`config.mk`:
```
export PLATFORM = ihp-sg13g2
export DESIGN_NAME = ifm_prefetch
export DESIGN_NICKNAME = d
export VERILOG_FILES = /design/src/rtl/ecap5_dproc_pkg.sv /design/src/rtl/ifm_prefetch_fifo.sv /design/src/rtl/ifm_prefetch.sv
export SDC_FILE = /design/constraint.sdc
export NUM_CORES = 1
export LEC_CHECK = 0
export ABC_AREA = 1
export BUFFER_PORTS_ARGS = -buffer_cell sg13g2_buf_2
export CAP_MARGIN = 20
export CORE_ASPECT_RATIO = 1.5
export CORE_MARGIN = 18
export CORE_UTILIZATION = 30
export DETAILED_ROUTE_END_ITERATION = 7
export PLACE_DENSITY_LB_ADDON = 0.25
export REMOVE_ABC_BUFFERS = 1
export SETUP_SLACK_MARGIN = 0.05
export SYNTH_ARGS = -nofsm -noshare
export SYNTH_HDL_FRONTEND = slang
export SYNTH_SLANG_ARGS = --single-unit
```
`constraint.sdc`:
```
create_clock -name clk_i -period 3.3 [get_ports clk_i]
set_clock_uncertainty 0.1 [all_clocks]
set_input_delay 0.66 -clock clk_i [delete_from_list [all_inputs] [get_ports clk_i]]
set_output_delay 0.66 -clock clk_i [all_outputs]
set_load 0.01 [all_outputs]
```
`src/rtl/ecap5_dproc_pkg.sv`:
```
// Shared constants and types for the ecap5 processor front end: fixed vector
// addresses, the prefetch FSM state encoding and jump-target selection.
package ecap5_dproc_pkg;

  localparam logic [31:0] BOOT_ADDRESS      = 32'h0000_0000;
  localparam logic [31:0] INTERRUPT_ADDRESS = 32'h0000_1000;
  localparam logic [31:0] DEBUG_ADDRESS     = 32'h0000_8000;

  typedef enum logic [1:0] {
    START = 2'd0,
    RUN   = 2'd1,
    DRAIN = 2'd2
  } ifm_prefetch_state_t;

  // Debug beats interrupt beats branch when several arrive in one cycle.
  function automatic logic [31:0] jump_target(input logic        drq,
                                              input logic        irq,
                                              input logic [31:0] jmp_target);
    logic [31:0] result;
    result = jmp_target;
    if (drq) begin
      result = DEBUG_ADDRESS;
    end else if (irq) begin
      result = INTERRUPT_ADDRESS;
    end
    return result;
  endfunction

endpackage

```
`src/rtl/ifm_prefetch_fifo.sv`:
```
// Synchronous FIFO with flush. Holds fetched {pc, instr} entries in the
// prefetch stage and, at 32-bit width, the addresses of in-flight requests.
module ifm_prefetch_fifo #(
  parameter int DEPTH = 4,
  parameter int WIDTH = 64
) (
  input  logic                         clk,
  input  logic                         rst_n,
  input  logic                         flush,
  input  logic                         push,
  input  logic                         pop,
  input  logic [WIDTH-1:0]             data_in,
  output logic [WIDTH-1:0]             data_out,
  output logic                         full,
  output logic                         empty,
  output logic [$clog2(DEPTH+1)-1:0]   count
);

  localparam int CNT_W = $clog2(DEPTH + 1);
  localparam int PTR_W = $clog2(DEPTH);

  logic [WIDTH-1:0] mem [DEPTH];
  logic [PTR_W-1:0] rd_ptr;
  logic [PTR_W-1:0] wr_ptr;
  logic [CNT_W-1:0] cnt;
  logic             do_push;
  logic             do_pop;

  assign empty    = (cnt == '0);
  assign full     = (cnt == CNT_W'(DEPTH));
  assign count    = cnt;
  assign data_out = mem[rd_ptr];

  // A push into a full FIFO is legal when the head leaves in the same cycle.
  assign do_pop  = pop && !empty;
  assign do_push = push && (!full || do_pop);

  always_ff @(posedge clk or negedge rst_n) begin
    if (!rst_n) begin
      rd_ptr <= '0;
      wr_ptr <= '0;
      cnt    <= '0;
      for (int i = 0; i < DEPTH; i++) begin
        mem[i] <= '0;
      end
    end else if (flush) begin
      rd_ptr <= '0;
      wr_ptr <= '0;
      cnt    <= '0;
    end else begin
      if (do_push) begin
        mem[wr_ptr] <= data_in;
        wr_ptr      <= wr_ptr + PTR_W'(1);
      end
      if (do_pop) begin
        rd_ptr <= rd_ptr + PTR_W'(1);
      end
      case ({do_push, do_pop})
        2'b10:   cnt <= cnt + CNT_W'(1);
        2'b01:   cnt <= cnt - CNT_W'(1);
        default: cnt <= cnt;
      endcase
    end
  end

endmodule

```
`src/rtl/ifm_prefetch.sv`:
```
// Instruction fetch stage with a pipelined Wishbone master and prefetch buffer.
// Optional macro ECAP5_IFM_BYPASS_EN forwards an ack straight to decode when the buffer is empty.
module ifm_prefetch
  import ecap5_dproc_pkg::*;
#(
  parameter int DEPTH = 4
) (
  input  logic        clk_i,
  input  logic        rst_ni,
  input  logic        drq_i,
  input  logic        irq_i,
  input  logic        jmp_i,
  input  logic [31:0] jmp_target_i,
  output logic [31:0] wb_adr_o,
  input  logic [31:0] wb_dat_i,
  output logic        wb_we_o,
  output logic [3:0]  wb_sel_o,
  output logic        wb_stb_o,
  input  logic        wb_ack_i,
  output logic        wb_cyc_o,
  input  logic        wb_stall_i,
  input  logic        output_ready_i,
  output logic        output_valid_o,
  output logic [31:0] instr_o,
  output logic [31:0] pc_o
);

  localparam int CNT_W = $clog2(DEPTH + 1);

  ifm_prefetch_state_t state_q, state_d;
  logic [31:0]      fetch_pc_q, fetch_pc_d;
  logic [CNT_W-1:0] discard_q, discard_d;
  logic             stb_q, stb_d;
  logic [31:0]      adr_q, adr_d;

  logic             jump;
  logic [31:0]      target;
  logic             accept;
  logic             ack;
  logic             drop;
  logic             bypass;

  logic             fifo_push, fifo_pop, fifo_full, fifo_empty;
  logic [CNT_W-1:0] fifo_count, fifo_count_d;
  logic [63:0]      fifo_head;

  logic             aq_full, aq_empty;
  logic [CNT_W-1:0] outstanding, outstanding_d;
  logic [31:0]      aq_head;
  logic [CNT_W:0]   level_d;

  assign jump   = drq_i || irq_i || jmp_i;
  assign target = jump_target(drq_i, irq_i, jmp_target_i);

  // Every accepted request has its address in the queue, so an ack with an
  // empty queue is spurious and ignored.
  assign accept = stb_q && !wb_stall_i;
  assign ack    = wb_ack_i && !aq_empty;
  assign drop   = (discard_q != '0);

`ifdef ECAP5_IFM_BYPASS_EN
  assign bypass = ack && fifo_empty && !drop && !jump;
`else
  assign bypass = 1'b0;
`endif

  // Decode handshake: an entry is offered while output_valid_o is high and
  // leaves exactly on a cycle where output_valid_o && output_ready_i.
  assign fifo_pop  = output_ready_i && !fifo_empty;
  assign fifo_push = ack && !drop && !jump && !(bypass && output_ready_i) &&
                     (!fifo_full || fifo_pop);

  assign output_valid_o = !fifo_empty || bypass;
  assign instr_o        = bypass ? wb_dat_i : fifo_head[31:0];
  assign pc_o           = bypass ? aq_head  : fifo_head[63:32];

  assign wb_adr_o = adr_q;
  assign wb_stb_o = stb_q;
  assign wb_cyc_o = stb_q || (outstanding != '0);
  assign wb_we_o  = 1'b0;
  assign wb_sel_o = 4'hF;

  ifm_prefetch_fifo #(
    .DEPTH (DEPTH),
    .WIDTH (32)
  ) u_addr_queue (
    .clk      (clk_i),
    .rst_n    (rst_ni),
    .flush    (1'b0),
    .push     (accept),
    .pop      (ack),
    .data_in  (fetch_pc_q),
    .data_out (aq_head),
    .full     (aq_full),
    .empty    (aq_empty),
    .count    (outstanding)
  );

  ifm_prefetch_fifo #(
    .DEPTH (DEPTH),
    .WIDTH (64)
  ) u_instr_fifo (
    .clk      (clk_i),
    .rst_n    (rst_ni),
    .flush    (jump),
    .push     (fifo_push),
    .pop      (fifo_pop),
    .data_in  ({aq_head, wb_dat_i}),
    .data_out (fifo_head),
    .full     (fifo_full),
    .empty    (fifo_empty),
    .count    (fifo_count)
  );

  always_comb begin
    outstanding_d = outstanding;
    discard_d     = discard_q;
    fetch_pc_d    = fetch_pc_q;
    fifo_count_d  = fifo_count;
    state_d       = state_q;
    stb_d         = 1'b0;
    adr_d         = adr_q;

    if (accept && !ack) begin
      outstanding_d = outstanding + CNT_W'(1);
    end else if (!accept && ack) begin
      outstanding_d = outstanding - CNT_W'(1);
    end

    if (ack && drop) begin
      discard_d = discard_q - CNT_W'(1);
    end

    if (accept) begin
      fetch_pc_d = fetch_pc_q + 32'd4;
    end

    // Everything still in flight after this cycle belongs to the old stream.
    if (jump) begin
      discard_d  = outstanding_d;
      fetch_pc_d = target;
    end

    if (jump) begin
      fifo_count_d = '0;
    end else if (fifo_push && !fifo_pop) begin
      fifo_count_d = fifo_count + CNT_W'(1);
    end else if (!fifo_push && fifo_pop) begin
      fifo_count_d = fifo_count - CNT_W'(1);
    end

    case (state_q)
      START:      state_d = RUN;
      RUN, DRAIN: state_d = (discard_d != '0) ? DRAIN : RUN;
      default:    state_d = START;
    endcase

    // Buffered plus in-flight entries never exceed DEPTH, so every response
    // has a slot waiting for it. A stalled request stays put because this
    // level cannot rise without an accept.
    level_d = {1'b0, fifo_count_d} + {1'b0, outstanding_d};
    stb_d   = !jump && (state_d == RUN) && (level_d < (CNT_W + 1)'(DEPTH)) &&
              !(aq_full && !ack);
    if (stb_d) begin
      adr_d = fetch_pc_d;
    end
  end

  always_ff @(posedge clk_i or negedge rst_ni) begin
    if (!rst_ni) begin
      state_q    <= START;
      fetch_pc_q <= BOOT_ADDRESS;
      discard_q  <= '0;
      stb_q      <= 1'b0;
      adr_q      <= '0;
    end else begin
      state_q    <= state_d;
      fetch_pc_q <= fetch_pc_d;
      discard_q  <= discard_d;
      stb_q      <= stb_d;
      adr_q      <= adr_d;
    end
  end

endmodule
```
Yosys cells after proc, flatten, opt, wreduce, memory -nomap -nowiden
Index checks and enable logic that the tools add are counted.
{ "word_totals": {"regBits": 468, "latchBits": 0, "ramBits": 0, "mem_bits_ro": 0, "in_bits": 72, "out_inout_bits": 104, "memories": 0} }
{ "classes": {"add_sub_neg": 11, "n_mul": 0, "div_mod_pow": 0, "n_lt_le_gt_ge": 7, "eq_ne": 9, "shift": 0, "n_mux": 32, "bitwise_logic": 5, "n_reduce_logical": 51} }
{ "op_table": {"columns": ["operator", "n"], "rows": [
  ["bitwise mux 256 bit", 1],
  ["2-to-1 mux 32 bit", 7],
  ["2-to-1 mux 64 bit", 3],
  ["binary-select mux 64 bit (select 2 bit)", 1],
  ["bitwise mux 128 bit", 1],
  ["demux 64 bit (select 2 bit)", 1],
  ["binary-select mux 32 bit (select 2 bit)", 1],
  ["demux 32 bit (select 2 bit)", 1],
  ["adder 32 x 3 -> 32 bit, second input constant", 1],
  ["2-to-1 mux 3 bit", 8],
  ["logical AND 1 bit", 21],
  ["greater-or-equal comparator 3 bit, second input constant", 4],
  ["logical NOT 1 bit", 12],
  ["NOT 2 -> 3 bit", 4],
  ["one-hot mux 3 bit (2 select lines)", 2],
  ["nonzero test 3 bit", 4],
  ["2-to-1 mux 2 bit", 5],
  ["subtractor 3 x 1 -> 3 bit, second input constant", 3],
  ["adder 2 x 1 -> 2 bit, second input constant", 4],
  ["equality test 2 x 1 -> 1 bit, second input constant", 4],
  ["adder 3 x 1 -> 3 bit, second input constant", 2],
  ["equality test 2 bit, second input constant", 3],
  ["equality test 3 bit, second input constant", 2],
  ["logical NOT 3 bit", 2],
  ["10 further kinds", 18]
]} }

Logic depth before layout (Yosys ltp)
{ "logic_depth": {"word_depth": 15, "depth_mapped": 19, "ltp_nobuf": 17} }

Cells and area by module
Synthesis repeated with hierarchy kept, for this count alone.
{ "hier_totals": {"hier_cells": 2486, "hier_area_um2": 41918.1} }
{ "by_module_without_submodules": {"columns": ["module", "n_inst", "cells_each", "area_per_inst_um2", "seq_area_each_um2"], "rows": [
  ["ifm_prefetch_fifo (u_instr_fifo)", 1, 1315, 23677.3, 12884.1],
  ["ifm_prefetch_fifo (u_addr_queue)", 1, 689, 11487.6, 6613.5],
  ["ifm_prefetch", 1, 482, 6753.2, 3429.2]
]} }

Least setup slack after synthesis
OpenSTA, ideal clock, no wires.
{ "synth_path": {"path_type": "input -> register", "from": "input port drq_i", "to": "register adr_q[22] (netlist: wb_adr_o[22])", "arrival_ps": 1940, "required_ps": 3084, "setup_slack_ps": 1143, "cell_stages": 16, "path_buffers": 3, "path_cell_list": "nor2_1 -> nand2_1 -> nor2_1 -> and2_1 -> nand2_1 -> buf_2 -> nor3_1 -> and2_1 -> or2_1 -> nand3_1 -> nor2_1 -> nor2b_2 -> buf_4 -> buf_8 -> nand2_1 -> nand2_1"} }
{ "synth_between": {"elab_chain_cells": 14, "elab_cells_between_ends": 23} }
{ "synth_rtl": {"columns": ["element", "line", "source"], "rows": [
  ["start, declared", "ifm_prefetch.sv:10", "input logic drq_i,"],
  ["logical OR 1 bit (*) (2 in series)", "ifm_prefetch.sv:52", "assign jump = drq_i || irq_i || jmp_i;"],
  ["logical NOT 1 bit", "ifm_prefetch.sv:70, ifm_prefetch.sv:162", null],
  ["logical AND 1 bit (2 in series)", "ifm_prefetch.sv:70", "assign fifo_push = ack && !drop && !jump && !(bypass && output_ready_i) &&"],
  ["logical NOT 1 bit", "ifm_prefetch.sv:148", "end else if (!fifo_push && fifo_pop) begin"],
  ["logical AND 1 bit", "ifm_prefetch.sv:148", null],
  ["2-to-1 mux 3 bit", "ifm_prefetch.sv:148", null],
  ["2-to-1 mux 3 bit", "ifm_prefetch.sv:146", "end else if (fifo_push && !fifo_pop) begin"],
  ["2-to-1 mux 3 bit", "ifm_prefetch.sv:144", "if (jump) begin"],
  ["adder 3 x 3 -> 4 bit", "ifm_prefetch.sv:161", "level_d = {1'b0, fifo_count_d} + {1'b0, outstanding_d};"],
  ["< comparator 4 x 3 -> 1 bit", "ifm_prefetch.sv:162", "stb_d = !jump && (state_d == RUN) && (level_d < (CNT_W + 1)'(DEPTH)) &&"],
  ["logical AND 1 bit (*) (2 in series)", "ifm_prefetch.sv:162", null],
  ["net stb_d", "ifm_prefetch.sv:33", "logic stb_q, stb_d;"],
  ["end signal, assigned", "ifm_prefetch.sv:181", "adr_q <= adr_d;"],
  ["end, declared", "ifm_prefetch.sv:34", "logic [31:0] adr_q, adr_d;"]
]} }
Mark *: on every way through the listed nets, which the timed path passes. The rest lies on a longest branch.
A chain may end at the register's enable or synchronous reset.

Worst setup path in the final report
{ "layout_path": {"from": "register u_instr_fifo.rd_ptr[0]", "to": "output port pc_o[31]"} }
{ "layout_between": {"elab_chain_cells": 4} }
{ "layout_rtl": {"columns": ["element", "line", "source"], "rows": [
  ["start, declared", "ifm_prefetch_fifo.sv:23", "logic [PTR_W-1:0] rd_ptr;"],
  ["start signal, assigned", "ifm_prefetch_fifo.sv:56", "rd_ptr <= rd_ptr + PTR_W'(1);"],
  ["NOT 2 -> 3 bit (not written as such)", "ifm_prefetch_fifo.sv:32", "assign data_out = mem[rd_ptr];"],
  ["binary-select mux 64 bit (select 2 bit)", "ifm_prefetch_fifo.sv:32", null],
  ["2-to-1 mux 64 bit (not written as such) (2 in series)", "ifm_prefetch_fifo.sv:32", null],
  ["end, declared", "ifm_prefetch.sv:25", "output logic [31:0] pc_o"]
]} }
No other way between the ends. The select of a mux whose other input is x is not followed.

==> results.ini <==
[timing]
rsz0062_at_grt=no
min_period_over_period_pct=83.77
period_needed_ns=2.765
tightest_slew_ns=0.4904
max-slew-margin-rel_pct=80.44
setup-violations-final=0
max_freq_mhz=361.7
finalHoldViolations=0
setup_ws_ns=0.5355
slew_viol_final=0
drv_fanout=1

[run_status]
violations=fanout limit
outcome=finished, violations left

[critical_path]
slowest_delay_ns=0.26
start_kind=flop
crit_fanout=8
crit_chain=buf_1 -> buf_1 -> buf_1 -> buf_1 -> buf_1 -> a21oi_1 -> a22oi_1 -> buf_2
crit_buf_inv=6
critPathTopFamily=buffers and inverters
cp_data_required_time_ns=2.54
cp.arrival_ns=2.00
worst_path_max_delay_cell=buf_1
cp_common_cell=buf_1
worstSetupPathType=reg2out
end_kind=output port

[power]
p_per_area_mw_per_mm2=360.8
pwr-share-clk_pct=32.9
power_leakage_uw=5.462
seq_power_share_pct=54.2
switching_share_pct=20.46
intPower_uw=12920
peakVddDrop_mv=5.190
finalPower_uw=16250
p_sw_uw=3324
pwr-share-comb_pct=12.9

[logic_synthesis]
synth_ff_type=dfrbpq_1
synth_area_leaders=dfrbpq_1, nand2_1, o21ai_1
yosysTopAreaCell=dfrbpq_1
yosys_register_bits=468
postSynthAreaPerCell_um2=16.20
syn-instance-count=2411
synth_common_cells=nand2_1, dfrbpq_1, o21ai_1
yosysMostFrequentCell=nand2_1
synth_cell_types=33
ys_warn_count=1
synth_area_mm2=0.03905
synth_top_area_share_pct=58.71
yosysSeqAreaShare_pct=58.71

[die]
rows=116
die_y_um=477.9
die_area_mm2=0.1580
core_mm2=0.1290
start_util_pct=30.27
taps=0
num_io_pins=176
die_w_um=330.6

[final_layout]
finalInstanceArea_mm2=0.04503
antenna-diode-count=0
drive_gt1_share_pct=10.98
final_cells=2778
nNetsFinal=2846
area_delta_synth_final_pct=15.30

[drt]
dr.pass1.iters=5
drc_errors=0
viasPerCell=6.361
num_vias=17670
routed_wl_um=84390
ant_nets=0
drt_iter0_markers=719
post_drt_wl_per_cell_um=30.38

[global_route]
grtUsageTotal_pct=6.866
grt_pass1_vias=18360
antenna_found_initial=0
grt_first_pass_wirelength_um=128300
grt_overflow=0
grt_max_degree=17

[cts]
clock_latency_ns=0.32
post_cts_resized=0
cts_tree=done
post_cts.repair.setup_buffers=0
cts-buffers-inserted=76
clk_pin_slew_worst_paths_ns=0.02
cts.htree.levels=4
hold_buffers=0
cts-root-buf=buf_16
cts.sinks=468
cts_buffer_depth=3

[placement]
postPlaceCellArea_mm2=0.04134
gp_congestion=0.4882
dp_slack_ns=0.5116
dp_cells=2696
io_buffers=170
hpwl_um=64970

[hold_path]
worstHoldPathType=reg2reg

[job]
drv_cap=0

[cells by family (layout without fill, tap and decap cells)]
kind of cell           after synthesis  in the layout  synth area share, %
AO/OA/AOI/OAI                      758            758                18.56
XOR/XNOR                             8              8               0.2973
buffers and inverters              340            704                6.170
flip-flops                         468            468                58.71
other                                2              5              0.03717
AND/OR/NAND/NOR                    835            835                16.23
[flip-flops by register name (all words and copies together) (netlist names)]
register,flops
u_instr_fifo.mem,256
u_addr_queue.mem,128
fetch_pc_q,32
wb_adr_o,32
discard_q,3
u_addr_queue.count,3
u_instr_fifo.count,3
state_q,2
u_addr_queue.rd_ptr,2
u_addr_queue.wr_ptr,2
u_instr_fifo.rd_ptr,2
u_instr_fifo.wr_ptr,2
wb_stb_o,1
[per-stage QoR]
step	util (%)	hold WS, ns	TNS (ns)
after floorplan	-	0.1677	-282.59
after global placement	32.05	0.1771	0
after detailed placement	32.05	0.1808	0
after CTS	34.90	0.1888	0
after global routing	34.90	0.1986	0
final	34.90	0.1846	0
[per-layer routing]
metal   routed length [um]  up-vias  track usage (%)  part of all wire, %
Metal5                   0        -                0                    0
Metal1                   -     9069                -                    -
Metal3               36810      260            10.85                   44
Metal4                1664        0           0.1367                  2.0
Metal2               45920     8341            17.02                   54
[cell usage in the layout (no fill, tap or decap)]
cell and instances:
a21o_1 67, a21oi_1 200, a221oi_1 2, a22oi_1 66
and2_1 4, buf_1 307, buf_16 81, buf_2 188
buf_4 4, dfrbpq_1 468, inv_1 118, inv_2 3
inv_4 3, nand2_1 700, nand2_2 16, nand2b_1 3
nand2b_2 1, nand3_1 39, nand3b_1 3, nand4_1 7
nor2_1 32, nor2_2 5, nor2b_1 5, nor2b_2 2
nor3_1 11, nor3_2 2, nor4_1 1, o21ai_1 423
or2_1 4, tiehi 4, tielo 1, xnor2_1 6
xor2_1 2
[power by group through the flow]
stage	logic, uW	clock network (uW)	registers (uW)
after detailed placement	2150	0	8860
after global routing	2400	5610	8850
after floorplan	1080	0	8880
after CTS	2160	5410	8810
final	2100	5340	8800
after global placement	2130	0	8860
[area by class of cell]
cell class / count / area [um^2]
Tie cell: 5 / 36.29
Inverter: 123 / 685.8
Sequential cell: 468 / 22930
Multi-Input combinational cell: 1601 / 13700
Clock buffer: 81 / 3674
Clock inverter: 1 / 10.89
Fill cell: 8358 / 83990
Timing Repair Buffer: 499 / 3992
[path summary, 6_finish.rpt]
kind	from	to	slack, ns	cells after the start
worst max-delay path	u_instr_fifo.rd_ptr[0]	pc_o[31]	0.54	8
worst min-delay path	u_addr_queue.mem[1]	u_addr_queue.mem[1]	0.18	2
worst max register to register	discard_q[0]	wb_adr_o[31]	1.06	17
worst min register to register	u_addr_queue.mem[1]	u_addr_queue.mem[1]	0.18	2
max in group asynchronous	rst_ni	u_addr_queue.mem[17]	1.61	5
min in group asynchronous	rst_ni	u_addr_queue.mem[45]	0.74	2
[worst register-to-register path, stage by stage (launching register included)]
cell	delay, ns
dfrbpq_1	0.16
inv_1	0.07
nand3_1	0.15
nor2_1	0.11
and2_1	0.11
nand2_1	0.15
nand2_1	0.09
inv_1	0.06
o21ai_1	0.09
o21ai_1	0.11
nand2_1	0.05
nand3_1	0.07
nor2_1	0.10
nor2b_2	0.24
buf_1	0.15
buf_1	0.18
nand2_1	0.09
nand2_1	0.04
No activity file was read; power rests on OpenSTA's default activity.
